The PDK used here is ASAP7 with modified .lib files: the timing, capacitance and power values were changed, while the .lef, .gds and wire RC files are unchanged. All results below are for the modified .lib, and differ from what the original PDK gives.

**config.mk**
```make
export PLATFORM = asap7
export DESIGN_NAME = hack_alu_mc_flat
export DESIGN_NICKNAME = d
export VERILOG_FILES = /design/src/rtl/hack_alu_mc_pkg.sv /design/src/rtl/hack_alu_mc_if.sv /design/src/rtl/hack_alu_mc_alu_core.sv /design/src/rtl/hack_alu_mc.sv /design/src/flat_wrapper.sv
export SDC_FILE = /design/constraint.sdc
export NUM_CORES = 1
export LEC_CHECK = 0
export BC_NLDM_LIB_FILES = /design/modified/asap7sc7p5t_AO_RVT_FF_nldm_211120.lib /design/modified/asap7sc7p5t_INVBUF_RVT_FF_nldm_220122.lib /design/modified/asap7sc7p5t_OA_RVT_FF_nldm_211120.lib /design/modified/asap7sc7p5t_SIMPLE_RVT_FF_nldm_211120.lib /design/modified/asap7sc7p5t_SEQ_RVT_FF_nldm_220123.lib
export BUFFER_PORTS_ARGS = -buffer_cell BUFx2_ASAP7_75t_R
export CAP_MARGIN = 20
export CORE_MARGIN = 0.5
export CORE_UTILIZATION = 60
export CORNER = BC
export DETAILED_ROUTE_END_ITERATION = 16
export PLACE_DENSITY_LB_ADDON = 0.15
export SLEW_MARGIN = 15
export SYNTH_ARGS = -nofsm -noshare
export SYNTH_HDL_FRONTEND = slang
export SYNTH_HIERARCHICAL = 1
export SYNTH_MINIMUM_KEEP_SIZE = 0
export SYNTH_SLANG_ARGS = --single-unit
```
**constraint.sdc**
```tcl
# times in ps, capacitances in fF
create_clock -name clk -period 675 [get_ports clk]
set_clock_uncertainty 10 [all_clocks]
set_input_delay 33.75 -clock clk [delete_from_list [all_inputs] [get_ports clk]]
set_output_delay 33.75 -clock clk [all_outputs]
set_load 3 [all_outputs]
```
**src/rtl/hack_alu_mc_pkg.sv**
```systemverilog
// Shared definitions for the registered Hack ALU: FSM state encoding and the
// bit positions of the six Hack control bits when they travel as one vector.
package hack_alu_mc_pkg;

  typedef enum logic {
    ST_IDLE = 1'b0,
    ST_MUL  = 1'b1
  } state_t;

  localparam int CTL_W  = 6;
  localparam int CTL_ZX = 5;
  localparam int CTL_NX = 4;
  localparam int CTL_ZY = 3;
  localparam int CTL_NY = 2;
  localparam int CTL_F  = 1;
  localparam int CTL_NO = 0;

endpackage

```
**src/rtl/hack_alu_mc_if.sv**
```systemverilog
// Request/result bundle for hack_alu_mc: valid/ready on both sides, operands,
// Hack control bits and the registered result with its zr/ng flags.
interface hack_alu_mc_if #(
  parameter int WIDTH = 16
) ();
  logic             in_valid;
  logic             in_ready;
  logic [WIDTH-1:0] x;
  logic [WIDTH-1:0] y;
  logic             zx, nx, zy, ny, f, no;
  logic             mul;
  logic             out_valid;
  logic             out_ready;
  logic [WIDTH-1:0] out;
  logic             zr;
  logic             ng;

  modport master (
    output in_valid, x, y, zx, nx, zy, ny, f, no, mul, out_ready,
    input  in_ready, out_valid, out, zr, ng
  );

  modport slave (
    input  in_valid, x, y, zx, nx, zy, ny, f, no, mul, out_ready,
    output in_ready, out_valid, out, zr, ng
  );
endinterface

```
**src/rtl/hack_alu_mc_alu_core.sv**
```systemverilog
// Combinational Hack ALU: zero/negate preprocessing of both operands, then
// add-or-and and optional output negation. Preprocessed operands are exported.
module alu_core
  import hack_alu_mc_pkg::*;
#(
  parameter int WIDTH = 16
) (
  input  logic [WIDTH-1:0] x,
  input  logic [WIDTH-1:0] y,
  input  logic [CTL_W-1:0] ctl,
  output logic [WIDTH-1:0] xp,
  output logic [WIDTH-1:0] yp,
  output logic [WIDTH-1:0] res
);

  logic [WIDTH-1:0] xz;
  logic [WIDTH-1:0] yz;
  logic [WIDTH-1:0] r;

  always_comb begin
    xz  = ctl[CTL_ZX] ? '0 : x;
    yz  = ctl[CTL_ZY] ? '0 : y;
    xp  = ctl[CTL_NX] ? ~xz : xz;
    yp  = ctl[CTL_NY] ? ~yz : yz;
    r   = ctl[CTL_F] ? (xp + yp) : (xp & yp);
    res = ctl[CTL_NO] ? ~r : r;
  end

endmodule

```
**src/rtl/hack_alu_mc.sv**
```systemverilog
// Registered Hack ALU with shift-add multiply: ALU ops return the cycle after
// accept, multiplies after WIDTH+1 edges; a stalled result blocks new requests.
module hack_alu_mc
  import hack_alu_mc_pkg::*;
#(
  parameter  int WIDTH = 16,
  localparam int CNT_W = $clog2(WIDTH + 1)
) (
  input logic         clk,
  input logic         reset,
  hack_alu_mc_if.slave bus
);

  state_t           state;
  state_t           state_nxt;
  logic [CTL_W-1:0] ctl;
  logic [WIDTH-1:0] xp;
  logic [WIDTH-1:0] yp;
  logic [WIDTH-1:0] alu_res;
  logic [WIDTH-1:0] mcand;
  logic [WIDTH-1:0] mplier;
  logic [WIDTH-1:0] acc;
  logic [WIDTH-1:0] mul_res;
  logic [CNT_W-1:0] cnt;
  logic             no_q;
  logic [WIDTH-1:0] res_q;
  logic             zr_q;
  logic             ng_q;
  logic             out_valid_q;
  logic             in_ready;
  logic             accept;
  logic             mul_done;

  always_comb begin
    ctl         = '0;
    ctl[CTL_ZX] = bus.zx;
    ctl[CTL_NX] = bus.nx;
    ctl[CTL_ZY] = bus.zy;
    ctl[CTL_NY] = bus.ny;
    ctl[CTL_F]  = bus.f;
    ctl[CTL_NO] = bus.no;
  end

  alu_core #(.WIDTH(WIDTH)) u_core (
    .x   (bus.x),
    .y   (bus.y),
    .ctl (ctl),
    .xp  (xp),
    .yp  (yp),
    .res (alu_res)
  );

  assign in_ready = (state == ST_IDLE) && (!out_valid_q || bus.out_ready);
  assign accept   = bus.in_valid && in_ready;
  assign mul_done = (state == ST_MUL) && (cnt == CNT_W'(WIDTH));
  assign mul_res  = no_q ? ~acc : acc;

  always_ff @(posedge clk) begin
    if (reset) state <= ST_IDLE;
    else       state <= state_nxt;
  end

  always_comb begin
    state_nxt = state;
    case (state)
      ST_IDLE: if (accept && bus.mul) state_nxt = ST_MUL;
      ST_MUL:  if (mul_done)          state_nxt = ST_IDLE;
      default:                        state_nxt = ST_IDLE;
    endcase
  end

  // Entering MUL always vacates the output slot, so mul_done never overwrites a pending result.
  always_ff @(posedge clk) begin
    if (reset) begin
      mcand       <= '0;
      mplier      <= '0;
      acc         <= '0;
      cnt         <= '0;
      no_q        <= 1'b0;
      res_q       <= '0;
      zr_q        <= 1'b1;
      ng_q        <= 1'b0;
      out_valid_q <= 1'b0;
    end else begin
      if (bus.out_ready) out_valid_q <= 1'b0;
      if (accept) begin
        if (bus.mul) begin
          mcand  <= xp;
          mplier <= yp;
          acc    <= '0;
          cnt    <= '0;
          no_q   <= bus.no;
        end else begin
          res_q       <= alu_res;
          zr_q        <= (alu_res == '0);
          ng_q        <= alu_res[WIDTH-1];
          out_valid_q <= 1'b1;
        end
      end else if (state == ST_MUL) begin
        if (mul_done) begin
          res_q       <= mul_res;
          zr_q        <= (mul_res == '0);
          ng_q        <= mul_res[WIDTH-1];
          out_valid_q <= 1'b1;
        end else begin
          if (mplier[0]) acc <= acc + mcand;
          mcand  <= mcand << 1;
          mplier <= mplier >> 1;
          cnt    <= cnt + CNT_W'(1);
        end
      end
    end
  end

  assign bus.in_ready  = in_ready;
  assign bus.out_valid = out_valid_q;
  assign bus.out       = res_q;
  assign bus.zr        = zr_q;
  assign bus.ng        = ng_q;

endmodule
```
**src/flat_wrapper.sv**
```systemverilog
// flat-port wrapper written by rule: the top's interface ports become plain ports
module hack_alu_mc_flat import hack_alu_mc_pkg::*;
#(
  parameter  int WIDTH = 16,
  localparam int CNT_W = $clog2(WIDTH + 1)
)
  (clk, reset, bus_in_valid, bus_x, bus_y, bus_zx, bus_nx, bus_zy, bus_ny, bus_f, bus_no, bus_mul, bus_out_ready, bus_in_ready, bus_out_valid, bus_out, bus_zr, bus_ng);
  hack_alu_mc_if #(.WIDTH(WIDTH)) bus_i ();
  input logic clk;
  input logic reset;
  input wire logic [$bits(bus_i.in_valid)-1:0] bus_in_valid;
  input wire logic [$bits(bus_i.x)-1:0] bus_x;
  input wire logic [$bits(bus_i.y)-1:0] bus_y;
  input wire logic [$bits(bus_i.zx)-1:0] bus_zx;
  input wire logic [$bits(bus_i.nx)-1:0] bus_nx;
  input wire logic [$bits(bus_i.zy)-1:0] bus_zy;
  input wire logic [$bits(bus_i.ny)-1:0] bus_ny;
  input wire logic [$bits(bus_i.f)-1:0] bus_f;
  input wire logic [$bits(bus_i.no)-1:0] bus_no;
  input wire logic [$bits(bus_i.mul)-1:0] bus_mul;
  input wire logic [$bits(bus_i.out_ready)-1:0] bus_out_ready;
  output wire logic [$bits(bus_i.in_ready)-1:0] bus_in_ready;
  output wire logic [$bits(bus_i.out_valid)-1:0] bus_out_valid;
  output wire logic [$bits(bus_i.out)-1:0] bus_out;
  output wire logic [$bits(bus_i.zr)-1:0] bus_zr;
  output wire logic [$bits(bus_i.ng)-1:0] bus_ng;
  assign bus_i.in_valid = bus_in_valid;
  assign bus_i.x = bus_x;
  assign bus_i.y = bus_y;
  assign bus_i.zx = bus_zx;
  assign bus_i.nx = bus_nx;
  assign bus_i.zy = bus_zy;
  assign bus_i.ny = bus_ny;
  assign bus_i.f = bus_f;
  assign bus_i.no = bus_no;
  assign bus_i.mul = bus_mul;
  assign bus_i.out_ready = bus_out_ready;
  assign bus_in_ready = bus_i.in_ready;
  assign bus_out_valid = bus_i.out_valid;
  assign bus_out = bus_i.out;
  assign bus_zr = bus_i.zr;
  assign bus_ng = bus_i.ng;
  hack_alu_mc #(.WIDTH(WIDTH)) u_core (.clk(clk), .reset(reset), .bus(bus_i));
endmodule
```
**asap7_excerpts/config.mk**
```make
# Some lines of asap7/config.mk
# The design's config.mk overrides what is set with ?=.
export DONT_USE_CELLS          = *x1p*_ASAP7* *xp*_ASAP7*
export DONT_USE_CELLS          += SDF* ICG*
export MIN_ROUTING_LAYER       ?= M2
export MIN_CLK_ROUTING_LAYER   ?= M4
export MAX_ROUTING_LAYER       ?= M7
```
**asap7_excerpts/tech.lef**
```lef
# Some lines of asap7/lef/asap7_tech_1x_201209.lef
LAYER M1
  TYPE ROUTING ;
  DIRECTION VERTICAL ;
  PITCH 0.036 ;
  WIDTH 0.018 ;
END M1
LAYER M2
  TYPE ROUTING ;
  DIRECTION HORIZONTAL ;
  WIDTH 0.018 ;
  PITCH 0.045 0.036 ;
END M2
LAYER M3
  TYPE ROUTING ;
  DIRECTION VERTICAL ;
  PITCH 0.036 ;
  WIDTH 0.018 ;
END M3
LAYER M4
  TYPE ROUTING ;
  DIRECTION HORIZONTAL ;
  PITCH 0.048 ;
  WIDTH 0.024 ;
END M4
LAYER M5
  TYPE ROUTING ;
  DIRECTION VERTICAL ;
  PITCH 0.048 ;
  WIDTH 0.024 ;
END M5
LAYER M6
  TYPE ROUTING ;
  DIRECTION HORIZONTAL ;
  PITCH 0.064 ;
  WIDTH 0.032 ;
END M6
LAYER M7
  TYPE ROUTING ;
  DIRECTION VERTICAL ;
  PITCH 0.064 ;
  WIDTH 0.032 ;
  TYPE ROUTING ;
  DIRECTION VERTICAL ;
END M7
# Some lines of asap7/lef/asap7sc7p5t_28_R_1x_220121a.lef
SITE asap7sc7p5t
  CLASS CORE ;
  SIZE 0.054 BY 0.270 ;
END asap7sc7p5t
```
**asap7_excerpts/setRC.tcl**
```tcl
# Some lines of asap7/setRC.tcl
# Resistance in kohm and capacitance in fF, per um of wire. Final timing uses extracted values instead.
set_layer_rc -layer M2 -resistance 4.62311E-02 -capacitance 1.84542E-01
set_layer_rc -layer M3 -resistance 3.63251E-02 -capacitance 1.53955E-01
set_layer_rc -layer M4 -resistance 2.03083E-02 -capacitance 1.89434E-01
set_layer_rc -layer M5 -resistance 1.93005E-02 -capacitance 1.71593E-01
set_layer_rc -layer M6 -resistance 1.18619E-02 -capacitance 1.76146E-01
set_layer_rc -layer M7 -resistance 1.25311E-02 -capacitance 1.47030E-01
set_wire_rc -signal -resistance 3.23151E-02 -capacitance 1.73323E-01
set_wire_rc -clock -resistance 5.13971E-02 -capacitance 1.44549E-01
```
**asap7_excerpts/modified/cells.lib**
```liberty
/* Modified .lib (not the original ASAP7 values) */
/* Excerpt of the modified library that the flow read. It holds, for a selection of cell families,
   the type with the most instances after synthesis of the first run. It also covers part of the
   worst setup path after layout of the first run. Some of that path's arcs have their delay table,
   with only the index points near the path's slews and loads. Of an arc's conditions, only those
   that set its delay on the path are kept. The other tables are samples, cut to their first index
   points. All files have the units and conditions of the first. Everything else is left out. */
/* /design/modified/asap7sc7p5t_AO_RVT_FF_nldm_211120.lib (modified) */
library (asap7sc7p5t_AO_RVT_FF_nldm_211120) {
  delay_model : table_lookup;
  capacitive_load_unit (1,ff);
  leakage_power_unit : "1pW";
  time_unit : "1ps";
  voltage_unit : "1V";
  input_threshold_pct_fall : 50;
  input_threshold_pct_rise : 50;
  nom_voltage : 0.77;
  output_threshold_pct_fall : 50;
  output_threshold_pct_rise : 50;
  slew_lower_threshold_pct_fall : 10;
  slew_lower_threshold_pct_rise : 10;
  slew_upper_threshold_pct_fall : 90;
  slew_upper_threshold_pct_rise : 90;
  lu_table_template (delay_template_7x7_x1) {
    variable_1 : input_net_transition;
    variable_2 : total_output_net_capacitance;
  }
  cell (AOI211x1_ASAP7_75t_R) {
    area : 0.17496;
    leakage_power () {
      value : 94.8622;
    }
    pin (Y) {
      direction : output;
      function : "(!A1 * !B * !C) + (!A2 * !B * !C)";
      timing () {
        related_pin : "A2";
        timing_sense : negative_unate;
        timing_type : combinational;
        cell_fall (delay_template_7x7_x1) {
          index_1 ("5, 10, 20, 40");
          index_2 ("1.44, 2.88, 5.76");
          values ( \
            "14.0381, 19.6972, 30.8113", \
            "15.3925, 20.9989, 32.2236", \
            "18.2294, 23.9572, 35.0639", \
            "23.3265, 29.8052, 40.856" \
          );
        }
      }
    }
    pin (A1) {
      direction : input;
      capacitance : 0.888297;
    }
    pin (A2) {
      direction : input;
      capacitance : 0.96709;
    }
    pin (B) {
      direction : input;
      capacitance : 0.945821;
    }
    pin (C) {
      direction : input;
      capacitance : 1.02789;
    }
  }
}
/* /design/modified/asap7sc7p5t_INVBUF_RVT_FF_nldm_220122.lib (modified) */
library (asap7sc7p5t_INVBUF_RVT_FF_nldm_211120) {
  lu_table_template (delay_template_7x7_x1) {
    variable_1 : input_net_transition;
    variable_2 : total_output_net_capacitance;
  }
  cell (BUFx2_ASAP7_75t_R) {
    area : 0.0729;
    leakage_power () {
      value : 112.202;
    }
    pin (Y) {
      direction : output;
      function : "A";
      timing () {
        related_pin : "A";
        timing_sense : positive_unate;
        timing_type : combinational;
        cell_rise (delay_template_7x7_x1) {
          index_1 ("5, 10");
          index_2 ("11.52, 23.04");
          values ( \
            "25.6566, 40.1487", \
            "27.1169, 41.6051" \
          );
        }
      }
    }
    pin (A) {
      direction : input;
      capacitance : 0.502027;
    }
  }
  cell (INVx1_ASAP7_75t_R) {
    area : 0.04374;
    leakage_power () {
      value : 52.8382;
    }
    pin (Y) {
      direction : output;
      function : "!A";
    }
    pin (A) {
      direction : input;
      capacitance : 0.690553;
    }
  }
  cell (INVx2_ASAP7_75t_R) {
    area : 0.05832;
    pin (Y) {
      direction : output;
      function : "!A";
      timing () {
        related_pin : "A";
        timing_sense : negative_unate;
        timing_type : combinational;
        cell_fall (delay_template_7x7_x1) {
          index_1 ("40, 80");
          index_2 ("2.88, 5.76");
          values ( \
            "7.19785, 10.4745", \
            "9.09104, 13.446" \
          );
        }
      }
    }
    pin (A) {
      direction : input;
      capacitance : 1.33365;
    }
  }
}
/* /design/modified/asap7sc7p5t_OA_RVT_FF_nldm_211120.lib (modified) */
library (asap7sc7p5t_OA_RVT_FF_nldm_211120) {
  lu_table_template (delay_template_7x7_x1) {
    variable_1 : input_net_transition;
    variable_2 : total_output_net_capacitance;
  }
  power_lut_template (power_template_7x7_x1) {
    variable_1 : input_transition_time;
    variable_2 : total_output_net_capacitance;
  }
  cell (OA211x2_ASAP7_75t_R) {
    area : 0.11664;
    leakage_power () {
      value : 143.93;
    }
    pin (Y) {
      direction : output;
      function : "(A1 * B * C) + (A2 * B * C)";
      internal_power () {
        related_pin : "C";
        when : "(!A1 * A2 * B)";
        rise_power (power_template_7x7_x1) {
          index_1 ("5, 10");
          index_2 ("1.44, 2.88");
          values ( \
            "0.266058, 0.273013", \
            "0.263591, 0.270311" \
          );
        }
      }
    }
    pin (A1) {
      direction : input;
      capacitance : 0.454579;
    }
    pin (A2) {
      direction : input;
      capacitance : 0.479152;
    }
    pin (B) {
      direction : input;
      capacitance : 0.367094;
    }
    pin (C) {
      direction : input;
      capacitance : 0.375699;
    }
  }
  cell (OAI21x1_ASAP7_75t_R) {
    area : 0.11664;
    pin (Y) {
      direction : output;
      function : "(!A1 * !A2) + (!B)";
      timing () {
        related_pin : "A1";
        timing_sense : negative_unate;
        timing_type : combinational;
        cell_rise (delay_template_7x7_x1) {
          index_1 ("5, 10, 20");
          index_2 ("1.44, 2.88, 5.76");
          values ( \
            "7.44123, 10.3327, 16.063", \
            "8.59201, 11.4923, 17.1993", \
            "10.9001, 14.0069, 19.7604" \
          );
        }
      }
    }
    pin (A1) {
      direction : input;
      capacitance : 1.04094;
    }
    pin (A2) {
      direction : input;
      capacitance : 0.906293;
    }
    pin (B) {
      direction : input;
      capacitance : 1.15827;
    }
  }
}
/* /design/modified/asap7sc7p5t_SIMPLE_RVT_FF_nldm_211120.lib (modified) */
library (asap7sc7p5t_SIMPLE_RVT_FF_nldm_250407) {
  lu_table_template (delay_template_7x7) {
    variable_1 : input_net_transition;
    variable_2 : total_output_net_capacitance;
  }
  power_lut_template (power_template_7x7) {
    variable_1 : input_transition_time;
    variable_2 : total_output_net_capacitance;
  }
  cell (AND2x2_ASAP7_75t_R) {
    area : 0.08748;
    cell_leakage_power : 120.634;
    leakage_power () {
      value : 120.634;
    }
    pin (Y) {
      direction : output;
      function : "(A * B)";
    }
    pin (A) {
      direction : input;
      capacitance : 0.503319;
    }
    pin (B) {
      direction : input;
      capacitance : 0.51354;
    }
  }
  cell (AND3x1_ASAP7_75t_R) {
    area : 0.08748;
    pin (Y) {
      direction : output;
      function : "(A * B * C)";
      timing () {
        related_pin : "B";
        timing_sense : positive_unate;
        timing_type : combinational;
        cell_fall (delay_template_7x7) {
          index_1 ("5, 10");
          index_2 ("0.72, 1.44");
          values ( \
            "10.4116, 12.258", \
            "11.9949, 13.8456" \
          );
        }
      }
    }
    pin (A) {
      direction : input;
      capacitance : 0.581457;
    }
    pin (B) {
      direction : input;
      capacitance : 0.545078;
    }
    pin (C) {
      direction : input;
      capacitance : 0.574421;
    }
  }
  cell (MAJx2_ASAP7_75t_R) {
    area : 0.13122;
    cell_leakage_power : 116.497;
    leakage_power () {
      value : 116.497;
    }
    pin (Y) {
      direction : output;
      function : "(A * B) + (A * C) + (B * C)";
      timing () {
        related_pin : "A";
        timing_sense : positive_unate;
        timing_type : combinational;
        cell_rise (delay_template_7x7) {
          index_1 ("5, 10");
          index_2 ("1.44, 2.88, 5.76");
          values ( \
            "8.3729, 9.6683, 11.8843", \
            "9.1006, 10.394, 12.6046" \
          );
        }
      }
    }
    pin (A) {
      direction : input;
      capacitance : 0.66669;
    }
    pin (B) {
      direction : input;
      capacitance : 1.26321;
    }
    pin (C) {
      direction : input;
      capacitance : 1.08783;
    }
  }
  cell (NAND2x1_ASAP7_75t_R) {
    area : 0.08748;
    cell_leakage_power : 129.25;
    leakage_power () {
      value : 129.25;
    }
    pin (Y) {
      direction : output;
      function : "(!A) + (!B)";
      timing () {
        related_pin : "A";
        timing_sense : negative_unate;
        timing_type : combinational;
        cell_rise (delay_template_7x7) {
          index_1 ("5, 10, 20");
          index_2 ("0.72, 1.44, 2.88");
          values ( \
            "6.66925, 8.39119, 11.7384", \
            "8.07882, 9.81105, 13.181", \
            "10.5731, 12.6342, 16.137" \
          );
        }
      }
    }
    pin (A) {
      direction : input;
      capacitance : 1.17609;
    }
    pin (B) {
      direction : input;
      capacitance : 1.1778;
    }
  }
  cell (NOR2x1_ASAP7_75t_R) {
    area : 0.08748;
    cell_leakage_power : 78.4427;
    leakage_power () {
      value : 78.4427;
    }
    pin (Y) {
      direction : output;
      function : "(!A * !B)";
      timing () {
        related_pin : "A";
        timing_sense : negative_unate;
        timing_type : combinational;
        cell_rise (delay_template_7x7) {
          index_1 ("5, 10");
          index_2 ("0.72, 1.44, 2.88");
          values ( \
            "4.87375, 6.23068, 8.88466", \
            "5.74918, 7.14942, 9.81667" \
          );
        }
      }
    }
    pin (A) {
      direction : input;
      capacitance : 0.91513;
    }
    pin (B) {
      direction : input;
      capacitance : 0.92752;
    }
  }
  cell (OR2x2_ASAP7_75t_R) {
    area : 0.08748;
    cell_leakage_power : 116.411;
    leakage_power () {
      value : 116.411;
    }
    pin (Y) {
      direction : output;
      function : "(A) + (B)";
    }
    pin (A) {
      direction : input;
      capacitance : 0.585601;
    }
    pin (B) {
      direction : input;
      capacitance : 0.583483;
    }
  }
  cell (OR4x1_ASAP7_75t_R) {
    area : 0.10206;
    pin (Y) {
      direction : output;
      function : "(A) + (B) + (C) + (D)";
      timing () {
        related_pin : "C";
        timing_sense : positive_unate;
        timing_type : combinational;
        cell_fall (delay_template_7x7) {
          index_1 ("5, 10, 20, 40");
          index_2 ("0.72, 1.44");
          values ( \
            "20.0088, 22.3147", \
            "20.7235, 23.0188", \
            "22.1371, 24.4295", \
            "24.5173, 26.8963" \
          );
        }
      }
    }
    pin (A) {
      direction : input;
      capacitance : 0.670069;
    }
    pin (B) {
      direction : input;
      capacitance : 0.625918;
    }
    pin (C) {
      direction : input;
      capacitance : 0.624581;
    }
    pin (D) {
      direction : input;
      capacitance : 0.643052;
    }
  }
  cell (XNOR2x1_ASAP7_75t_R) {
    area : 0.17496;
    pin (Y) {
      direction : output;
      function : "(A * B) + (!A * !B)";
      timing () {
        related_pin : "B";
        timing_sense : positive_unate;
        timing_type : combinational;
        when : "A";
        cell_fall (delay_template_7x7) {
          index_1 ("5, 10");
          index_2 ("5.76, 11.52, 23.04");
          values ( \
            "22.4641, 33.492, 55.3257", \
            "24.0575, 35.0982, 56.9387" \
          );
        }
      }
    }
    pin (A) {
      direction : input;
      capacitance : 1.61397;
    }
    pin (B) {
      direction : input;
      capacitance : 1.63127;
    }
  }
  cell (XNOR2x2_ASAP7_75t_R) {
    area : 0.16038;
    cell_leakage_power : 228.46;
    leakage_power () {
      value : 228.46;
    }
    pin (Y) {
      direction : output;
      function : "(A * B) + (!A * !B)";
      internal_power () {
        related_pin : "B";
        rise_power (power_template_7x7) {
          index_1 ("5, 10");
          index_2 ("1.44, 2.88");
          values ( \
            "1.33251, 1.35354", \
            "1.31978, 1.33955" \
          );
        }
      }
    }
    pin (A) {
      direction : input;
      capacitance : 1.03895;
    }
    pin (B) {
      direction : input;
      capacitance : 0.973766;
    }
  }
}
/* /design/modified/asap7sc7p5t_SEQ_RVT_FF_nldm_220123.lib (modified) */
library (asap7sc7p5t_SEQ_RVT_FF_nldm_220123) {
  lu_table_template (delay_template_7x7) {
    variable_1 : input_net_transition;
    variable_2 : total_output_net_capacitance;
  }
  power_lut_template (passive_power_template_7x1) {
    variable_1 : input_transition_time;
  }
  cell (DFFHQNx1_ASAP7_75t_R) {
    area : 0.2916;
    leakage_power () {
      value : 201.935;
    }
    pin (QN) {
      direction : output;
      function : "IQN";
      timing () {
        related_pin : "CLK";
        timing_sense : non_unate;
        timing_type : rising_edge;
        cell_rise (delay_template_7x7) {
          index_1 ("5, 10, 20");
          index_2 ("0.72, 1.44");
          values ( \
            "24.6411, 27.0729", \
            "25.7893, 28.1921", \
            "27.6609, 30.0942" \
          );
        }
      }
    }
    pin (CLK) {
      direction : input;
      capacitance : 0.553331;
      internal_power () {
        when : "(!D * !QN)";
        fall_power (passive_power_template_7x1) {
          index_1 ("5, 10, 20");
          values ( \
            "0.576651, 0.571996, 0.567854" \
          );
        }
      }
    }
    pin (D) {
      direction : input;
      capacitance : 0.658631;
    }
    ff (IQN,IQNN) {
      clocked_on : "CLK";
      next_state : "!D";
    }
  }
}
```
(results with the modified .lib)
* The excerpt's cells in the synthesized netlist of the first run
** Instances and area
- INVx1 :: number 89, area of all instances 3.893 um^2
- DFFHQNx1 :: number 73, area of all instances 21.287 um^2
- OA211x2 :: number 60, area of all instances 6.998 um^2
- XNOR2x2 :: number 55, area of all instances 8.821 um^2
- NAND2x1 :: number 54, area of all instances 4.724 um^2
- AND2x2 :: number 49, area of all instances 4.287 um^2
- BUFx2 :: number 46, area of all instances 3.353 um^2
- NOR2x1 :: number 39, area of all instances 3.412 um^2
- OR2x2 :: number 39, area of all instances 3.412 um^2
- AOI211x1 :: number 38, area of all instances 6.648 um^2
- OAI21x1 :: number 29, area of all instances 3.383 um^2
- AND3x1 :: number 20, area of all instances 1.750 um^2
- MAJx2 :: number 16, area of all instances 2.100 um^2
- OR4x1 :: number 13, area of all instances 1.327 um^2
- XNOR2x1 :: number 2, area of all instances 0.350 um^2
- INVx2 :: number 2, area of all instances 0.117 um^2
- types not in the excerpt (31) :: number 246, area of all instances 30.020 um^2
- total :: number 870, area of all instances 105.880 um^2

* Slew, load and delay along the final worst setup path of the first run
With extracted wires. A load is pins plus wire; the timer also models wire resistance, so a delay can differ from the table's value at that load.
** Start of the path
- Kind :: input -> register
- Input arrival :: 33.8 ps
** Arc by arc
- BUFx2 :: arc A->Y, transitions rise->rise, input wire delay 0.0 ps, slew at the input 0.1 ps, fanout 17, load capacitance 17.32 fF, cell delay 30.2 ps, output arrival 64.0 ps
- INVx2 :: arc A->Y, transitions rise->fall, input wire delay 2.3 ps, slew at the input 55.2 ps, fanout 8, load capacitance 4.34 fF, cell delay 9.7 ps, output arrival 76.0 ps
- AND2x2 :: arc A->Y, transitions fall->fall, input wire delay 0.2 ps, slew at the input 13.4 ps, fanout 1, load capacitance 1.75 fF, cell delay 17.3 ps, output arrival 93.5 ps
- XNOR2x1 :: arc B->Y, transitions fall->fall, input wire delay 0.2 ps, slew at the input 7.8 ps, fanout 7, load capacitance 6.64 fF, cell delay 24.4 ps, output arrival 118.1 ps
- AO32x1 :: arc B2->Y, transitions fall->fall, input wire delay 1.3 ps, slew at the input 42.2 ps, fanout 2, load capacitance 1.60 fF, cell delay 33.3 ps, output arrival 152.7 ps
- OR2x2 :: arc B->Y, transitions fall->fall, input wire delay 0.1 ps, slew at the input 13.0 ps, fanout 1, load capacitance 0.65 fF, cell delay 13.8 ps, output arrival 166.6 ps
- AO222x2 :: arc B2->Y, transitions fall->fall, input wire delay 0.0 ps, slew at the input 5.0 ps, fanout 1, load capacitance 1.06 fF, cell delay 28.4 ps, output arrival 195.0 ps
- AND2x4 :: arc A->Y, transitions fall->fall, input wire delay 0.1 ps, slew at the input 9.7 ps, fanout 7, load capacitance 5.65 fF, cell delay 17.0 ps, output arrival 212.1 ps
- OAI21x1 :: arc A1->Y, transitions fall->rise, input wire delay 0.7 ps, slew at the input 10.7 ps, fanout 2, load capacitance 1.86 fF, cell delay 9.5 ps, output arrival 222.3 ps
- AOI211x1 :: arc A2->Y, transitions rise->fall, input wire delay 0.2 ps, slew at the input 13.2 ps, fanout 1, load capacitance 1.71 fF, cell delay 17.3 ps, output arrival 239.8 ps
- XOR2x1 :: arc B->Y, transitions fall->fall, input wire delay 0.1 ps, slew at the input 24.1 ps, fanout 2, load capacitance 1.33 fF, cell delay 21.3 ps, output arrival 261.2 ps
- OR4x1 :: arc C->Y, transitions fall->fall, input wire delay 0.1 ps, slew at the input 17.9 ps, fanout 1, load capacitance 0.76 fF, cell delay 21.9 ps, output arrival 283.2 ps
- OR5x1 :: arc E->Y, transitions fall->fall, input wire delay 0.1 ps, slew at the input 8.0 ps, fanout 1, load capacitance 0.73 fF, cell delay 25.6 ps, output arrival 308.9 ps
- OR4x1 :: arc C->Y, transitions fall->fall, input wire delay 0.1 ps, slew at the input 8.9 ps, fanout 1, load capacitance 0.61 fF, cell delay 20.2 ps, output arrival 329.2 ps
- AND3x1 :: arc B->Y, transitions fall->fall, input wire delay 0.0 ps, slew at the input 8.4 ps, fanout 1, load capacitance 1.03 fF, cell delay 12.3 ps, output arrival 341.5 ps
- OAI21x1 :: arc A2->Y, transitions fall->rise, input wire delay 0.1 ps, slew at the input 10.1 ps, fanout 1, load capacitance 0.80 fF, cell delay 7.0 ps, output arrival 348.6 ps
** At the end point
- Data arrival time :: 348.6 ps
- Data required time :: 701.4 ps
- Path slack :: 352.8 ps

(results with the modified .lib)
==> insert_results.sql, run 1 <==
INSERT INTO impl_metrics (metric_group, metric, value, unit) VALUES
('outcome', 'status', 'finished, final reports clean', ''),
('clock_tree', 'post_cts_resize_count', '0', ''),
('finish', 'final_design_area_no_fill', '108', 'sq um'),
('worst_setup_path', 'worst_r2r_startpoint', 'u_core/state', ''),
('timing', 'finalSetupViolations', '0', ''),
('worst_setup_path', 'worst-path-stages', '16', ''),
('placement', 'postPlaceCellArea', '106', 'sq um'),
('clock_tree', 'clock-sinks', '73', ''),
('worst_setup_path', 'critPathArrivalTime', '349', 'ps'),
('synth', 'post_synth_fa_ha_maj_area_fraction', '0.0237', ''),
('worst_setup_path', 'crit_path_max_incr_delay', '33', 'ps'),
('worst_setup_path', 'crit_chain', 'BUFx2, INVx2, AND2x2, XNOR2x1, AO32x1, OR2x2, AO222x2, AND2x4, OAI21x1, AOI211x1, XOR2x1, OR4x1, OR5x1, OR4x1, AND3x1, OAI21x1', ''),
('synth', 'synth_area', '106', 'sq um'),
('placement', 'port_buffers', '62', ''),
('clock_tree', 'total_cts_buffers', '9', ''),
('timing', 'worst_pin_slew', '173', 'ps'),
('grt', 'wire_length_of_the_first_global_routing_pass', '3.43', 'mm'),
('floorplanning', 'die-width', '14.3', 'microns'),
('finish', 'post_route_cells_drive_above_1_share', '0.450', ''),
('finish', 'syn_to_final_growth', '2.42', '%'),
('power_and_ir_drop', 'worst_ir_drop_vdd', '0.00149', 'V'),
('worst_setup_path', 'crit_path_max_delay_family', 'simple AND/OR/NAND/NOR gates', ''),
('finish', 'final_net_count', '914', ''),
('power_and_ir_drop', 'totalPowerFinal', '515', 'uW'),
('worst_setup_path', 'timing_worst_setup_path_type', 'in2reg', ''),
('routing', 'vias_per_cell', '7.87', ''),
('synth', 'postSynth.topFlopCell', 'DFFHQNx1_ASAP7_75t_R', ''),
('grt', 'grt_pass1_vias', '6988', ''),
('routing', 'routed-via-count', '7647', ''),
('synth', 'synthSimpleGateAreaFrac', '0.230', ''),
('synth', 'yosysTopAreaCell', 'DFFHQNx1_ASAP7_75t_R', ''),
('synth', 'synth_top_area_share', '0.201', ''),
('placement', 'routabilityCongestion', '0.601', ''),
('synth', 'synth_compound_area_frac', '0.301', ''),
('synth', 'dominant_cells_by_area_after_synthesis', 'DFFHQNx1_ASAP7_75t_R (20%), XNOR2x2_ASAP7_75t_R (8.3%), OA211x2_ASAP7_75t_R (6.6%)', ''),
('worst_setup_path', 'worst_path_buffer_plus_inverter_count', '2', ''),
('placement', 'dp_hpwl', '1.67', 'mm'),
('synth', 'ys_seq_area_frac', '0.201', ''),
('floorplanning', 'initial_utilization', '0.605', ''),
('timing', 'finalHoldViolations', '0', ''),
('worst_setup_path', 'worst-path-max-fanout', '17', ''),
('min_path', 'hold_path_end', 'u_core/bus.out_valid', ''),
('clock_tree', 'clock_path_buffers', '2', ''),
('timing', 'slew_violations', '0', ''),
('synth', 'synth-xor-area-share', '0.136', ''),
('routing', 'detailedRoute.firstPassIterationCount', '4', ''),
('worst_setup_path', 'end_kind', 'flip-flop', ''),
('finish', 'finish.cell_count_without_fillers', '972', ''),
('timing', 'max_freq', '3100', 'MHz'),
('worst_setup_path', 'r2r_end', 'u_core/bus.out[6]', ''),
('worst_setup_path', 'r2r_cells', '4', ''),
('finish', 'fillCellCount', '921', ''),
('grt', 'grt_start_max_net_pins', '79', ''),
('timing', 'layout_worst_path_cycle_share', '0.477', ''),
('synth', 'synthesis.nets', '915', ''),
('routing', 'drc_errors', '0', ''),
('power_and_ir_drop', 'power-per-cell-area', '4750', 'nW/um^2'),
('placement', 'dp_worst_setup_slack', '310', 'ps'),
('clock_tree', 'clk_root_buffer_cell', 'BUFx4_ASAP7_75t_R', ''),
('synth', 'proportion_of_register_bits_with_asynchronous_set_or_reset_after_synthesis', '0', ''),
('finish', 'sequential_cell_area', '21.3', 'sq um'),
('grt', 'grt_overflow', '0', ''),
('routing', 'violation_count_after_the_first_detailed_route_iteration', '190', ''),
('clock_tree', 'cts_htree_levels', '3', ''),
('timing', 'timing.slew.headroom', '0.459', ''),
('floorplanning', 'height_of_the_die', '14.3', 'microns'),
('routing', 'detail_route.wirelength', '2.17', 'mm'),
('worst_setup_path', 'r2r_slack', '418', 'ps'),
('min_path', 'hold-path-cell-count', '4', ''),
('timing', 'final.min_clock_period', '322', 'ps'),
('worst_setup_path', 'crit_path_top_delay_cell', 'AO32x1_ASAP7_75t_R', '');
## layout by cell type, fill, tap and decap left out, types with 6 or more instances in the layout
| master | instances |
|---|---|
| INVx1_ASAP7_75t_R | 89 |
| DFFHQNx1_ASAP7_75t_R | 73 |
| BUFx2_ASAP7_75t_R | 63 |
| OA211x2_ASAP7_75t_R | 60 |
| XNOR2x2_ASAP7_75t_R | 55 |
| NAND2x1_ASAP7_75t_R | 54 |
| AND2x2_ASAP7_75t_R | 49 |
| OA21x2_ASAP7_75t_R | 44 |
| NOR2x1_ASAP7_75t_R | 39 |
| OR2x2_ASAP7_75t_R | 39 |
| AOI211x1_ASAP7_75t_R | 38 |
| OR3x1_ASAP7_75t_R | 38 |
| OAI21x1_ASAP7_75t_R | 29 |
| XOR2x2_ASAP7_75t_R | 26 |
| AO21x1_ASAP7_75t_R | 23 |
| AND3x1_ASAP7_75t_R | 20 |
| MAJx2_ASAP7_75t_R | 16 |
| AOI21x1_ASAP7_75t_R | 13 |
| OR4x1_ASAP7_75t_R | 13 |
| BUFx4_ASAP7_75t_R | 9 |
| AO22x1_ASAP7_75t_R | 8 |
| OAI22x1_ASAP7_75t_R | 8 |
| AND4x1_ASAP7_75t_R | 7 |
| AO32x1_ASAP7_75t_R | 7 |
| XOR2x1_ASAP7_75t_R | 6 |
## logic make-up after synthesis
logic type,Yosys count
and+or+nand+nor,270
xor gates and xnor gates,89
AOI/OAI and AO/OA,253
DFF,73
buffers and inverters,167
adders and majority gates,18
## registers in the layout (all words and copies together) (netlist names)
name / flops
u_core/acc: 16
u_core/bus.out: 16
u_core/bus.out_valid: 1
u_core/bus.zr: 1
u_core/cnt: 5
u_core/mcand: 16
u_core/mplier: 16
u_core/no_q: 1
u_core/state: 1
## per-layer routing
| layer | share of wire | wire (microns) | vias to the layer above | global-route usage |
|---|---|---|---|---|
| M2 | 0.39 | 850 | 4212 | 0.304 |
| M5 | 0.011 | 25 | 0 | 0.0185 |
| M4 | 0.085 | 184 | 41 | 0.0233 |
| M3 | 0.51 | 1110 | 423 | 0.272 |
| M6 | 0 | 0 | 0 | 0 |
| M7 | 0 | 0 | - | 0 |
| M1 | - | - | 2971 | - |
## tightest hold or removal path: stages
cell and delay, ps:
BUFx2_ASAP7_75t_R 9, BUFx2_ASAP7_75t_R 11, NOR2x1_ASAP7_75t_R 5, OA21x2_ASAP7_75t_R 12
## layout make-up
| cell class | instances | area share |
|---|---|---|
| Multi-Input combinational cell | 630 | 0.674 |
| Sequential cell | 73 | 0.196 |
| Timing Repair Buffer | 64 | 0.0453 |
| Inverter | 91 | 0.0370 |
| Tap cell | 98 | 0.0264 |
| Clock buffer | 10 | 0.0114 |
| Clock inverter | 6 | 0.00981 |
## where the power goes
| group | internal (mW) | leakage, nW | switching [mW] |
|---|---|---|---|
| logic | 0.126 | 81.7 | 0.108 |
| clock network | 0.0446 | 2.23 | 0.0766 |
| registers | 0.142 | 15.9 | 0.0170 |
## worst max path at each step
stage          slack [ps]       endpoint   start
6_report              353  u_core/bus.zr  bus_zy
2_1_floorplan         346  u_core/bus.zr  bus_ny
4_1_cts               357  u_core/bus.zr  bus_zy
3_5_place_dp          310  u_core/bus.zr  bus_zy
5_1_grt               347  u_core/bus.zr  bus_zy
3_3_place_gp          317  u_core/bus.zr  bus_zy
## what timing repair did
action                    4_1_cts  5_1_grt
hold endpoints to repair        1        0
setup buffers                   0        0
hold buffers                    1        0
Note: power is estimated with default switching activity, not from simulation.
==> run 2, diff against run 1 <==
--- a/config.mk
+++ b/config.mk
@@ -9,7 +9,7 @@
 export BUFFER_PORTS_ARGS = -buffer_cell BUFx2_ASAP7_75t_R
 export CAP_MARGIN = 20
 export CORE_MARGIN = 0.5
-export CORE_UTILIZATION = 60
+export CORE_UTILIZATION = 56
 export CORNER = BC
 export DETAILED_ROUTE_END_ITERATION = 16
 export PLACE_DENSITY_LB_ADDON = 0.15
==> constraint.sdc (replaced) <==
# times in ps, capacitances in fF
create_clock -name clk -period 270 [get_ports clk]
set_clock_uncertainty 10 [all_clocks]
set_input_delay 13.5 -clock clk [delete_from_list [all_inputs] [get_ports clk]]
set_output_delay 13.5 -clock clk [all_outputs]
set_load 3 [all_outputs]
(results with the modified .lib)
==> insert_results.sql, run 2 (synthesis results as in run 1) <==
INSERT INTO impl_metrics (metric_group, metric, value, unit) VALUES
('power_and_ir_drop', 'worst_ir_drop_vdd', '0.00373', 'V'),
('clock_tree', 'cts_tree', 'built', ''),
('worst_setup_path', 'end_kind', 'flip-flop', ''),
('finish', 'layout.cells.most_common', 'BUFx3_ASAP7_75t_R', ''),
('worst_setup_path', 'crit_path_top_delay_cell', 'AO222x2_ASAP7_75t_R', ''),
('clock_tree', 'clk_root_buffer_cell', 'BUFx4_ASAP7_75t_R', ''),
('worst_setup_path', 'startpoint_type', 'primary input', ''),
('clock_tree', 'clk_latency', '47', 'ps'),
('timing', 'holdWs', '1.63', 'ps'),
('placement', 'routabilityCongestion', '0.575', ''),
('min_path', 'hold-path-cell-count', '4', ''),
('worst_setup_path', 'cp_common_cell', 'OAI21x1_ASAP7_75t_R', ''),
('min_path', 'hp-class', 'in2reg', ''),
('floorplanning', 'die-width', '14.8', 'microns'),
('job', 'timing.max_cap.violations', '0', ''),
('finish', 'post_route_cells_drive_above_1_share', '0.514', ''),
('timing', 'layout_worst_path_cycle_share', '0.977', ''),
('worst_setup_path', 'crit_required', '297', 'ps'),
('worst_setup_path', 'worst-path-max-fanout', '8', ''),
('floorplanning', 'placement_rows', '50', ''),
('timing', 'slew_violations', '0', ''),
('clock_tree', 'clk_pin_slew', '20', 'ps'),
('routing', 'drt.antenna.violating_nets', '0', ''),
('finish', 'ant_diodes', '0', ''),
('worst_setup_path', 'critPathArrivalTime', '291', 'ps'),
('floorplanning', 'pin_count', '63', ''),
('placement', 'dp_hpwl', '1.78', 'mm'),
('worst_setup_path', 'timing_worst_setup_path_type', 'in2reg', ''),
('finish', 'finish.cell_count_without_fillers', '1088', ''),
('placement', 'port_buffers', '62', ''),
('routing', 'route.detailed.wl_per_inst', '2.04', 'microns'),
('routing', 'routed-via-count', '8157', ''),
('routing', 'violation_count_after_the_first_detailed_route_iteration', '243', ''),
('placement', 'dp_cells', '1063', ''),
('clock_tree', 'total_cts_buffers', '9', ''),
('routing', 'vias_per_cell', '7.50', ''),
('floorplanning', 'dieArea', '218', 'sq um'),
('power_and_ir_drop', 'total_leakage_power', '111', 'nW'),
('finish', 'final_design_area_no_fill', '118', 'sq um'),
('timing', 'finalSetupViolations', '0', ''),
('timing', 'final.min_clock_period', '264', 'ps'),
('grt', 'grt.total_usage', '0.126', ''),
('timing', 'timing.slew.headroom', '0.569', ''),
('worst_setup_path', 'r2r_cells', '7', ''),
('timing', 'worst_pin_slew', '138', 'ps'),
('finish', 'syn_to_final_growth', '11.9', '%'),
('outcome', 'status', 'finished, final reports clean', ''),
('grt', 'wire_length_of_the_first_global_routing_pass', '3.50', 'mm'),
('power_and_ir_drop', 'power-per-cell-area', '11500', 'nW/um^2'),
('clock_tree', 'clock_path_buffers', '2', ''),
('clock_tree', 'clock-sinks', '73', ''),
('timing', 'max_freq', '3790', 'MHz'),
('grt', 'grt_overflow', '0', ''),
('clock_tree', 'cts_htree_levels', '3', ''),
('floorplanning', 'height_of_the_die', '14.8', 'microns'),
('floorplanning', 'placeableCoreArea', '184', 'sq um'),
('placement', 'postPlaceCellArea', '115', 'sq um'),
('finish', 'final_net_count', '1028', ''),
('timing', 'finalHoldViolations', '0', ''),
('timing', 'rsz0062_at_grt', 'false', ''),
('routing', 'detail_route.wirelength', '2.22', 'mm'),
('grt', 'grt_pass1_vias', '7321', ''),
('worst_setup_path', 'crit_chain', 'BUFx2, BUFx3, OAI21x1, AO22x2, AO21x1, AO211x2, AO222x2, AND2x4, OAI21x1, AO21x1, XNOR2x2, OR4x1, OR5x1, OR4x1, AND3x1, OAI21x1', ''),
('routing', 'detailedRoute.firstPassIterationCount', '4', ''),
('finish', 'layout_common_cells', 'BUFx3_ASAP7_75t_R (104), INVx1_ASAP7_75t_R (88), DFFHQNx1_ASAP7_75t_R (73), BUFx2_ASAP7_75t_R (69), OA211x2_ASAP7_75t_R (60)', ''),
('routing', 'drc_errors', '0', ''),
('worst_setup_path', 'crit_path_max_incr_delay', '29', 'ps'),
('finish', 'fillCellCount', '997', ''),
('floorplanning', 'initial_utilization', '0.574', ''),
('grt', 'grt_start_max_net_pins', '62', '');
run 2: per-layer routing:
layer / up-vias / GRT usage / routed length (microns)
M4: 45 / 0.0195 / 187
M6: 0 / 0 / 0
M1: 3200 / - / -
M5: 0 / 0.0193 / 38
M3: 468 / 0.266 / 1130
M7: - / 0 / 0
M2: 4444 / 0.302 / 865
run 2: area by class of cell:
type | instances | area, sq um | share of cell area
clock inverter | 6 | 1.08 | 0.00911
multi-input combinational | 630 | 73.1 | 0.617
tap | 100 | 2.92 | 0.0246
sequential | 73 | 21.3 | 0.180
clock buffer | 10 | 1.24 | 0.0105
inverter | 91 | 4.02 | 0.0340
timing repair buffer | 178 | 14.9 | 0.125
run 2: power breakdown:
part / switching (mW) / leakage (nW) / internal (mW)
Sequential: 0.0415 / 15.9 / 0.356
Combinational: 0.286 / 92.4 / 0.368
Clock: 0.194 / 2.24 / 0.111
run 2: final timing paths:
check	from	endpoint	slack, ps
worst max-delay path	bus_zx	u_core/bus.zr	6
worst min-delay path	bus_mul	u_core/no_q	2
worst max register to register	u_core/acc[4]	u_core/acc[13]	52
worst min register to register	u_core/mplier[10]	u_core/mplier[10]	21
run 2: through the flow:
stage	power, mW	utilization	worst slack (ps)	setup TNS [ps]
finish	1.36	0.642	6.19	0
global route	1.40	0.642	0.0717	0
CTS	1.35	0.642	5.67	0
detailed placement	1.06	0.626	-42.6	-81.6
global placement	1.05	0.626	-37.8	-66.2
floorplan	0.946	-	-34.2	-34.2
run 2: timing repair:
action	CTS	global route
hold buffers	9	0
endpoints found under the hold margin	11	0
endpoints found under the setup margin	0	1
resized for setup	0	2
setup buffers	0	0
run 2: critical path: cells and delay by family:
family | cells | cell delay, ps
compound gates | 8 | 127
simple gates | 5 | 89
buf+inv | 2 | 34
xor+xnor | 1 | 24
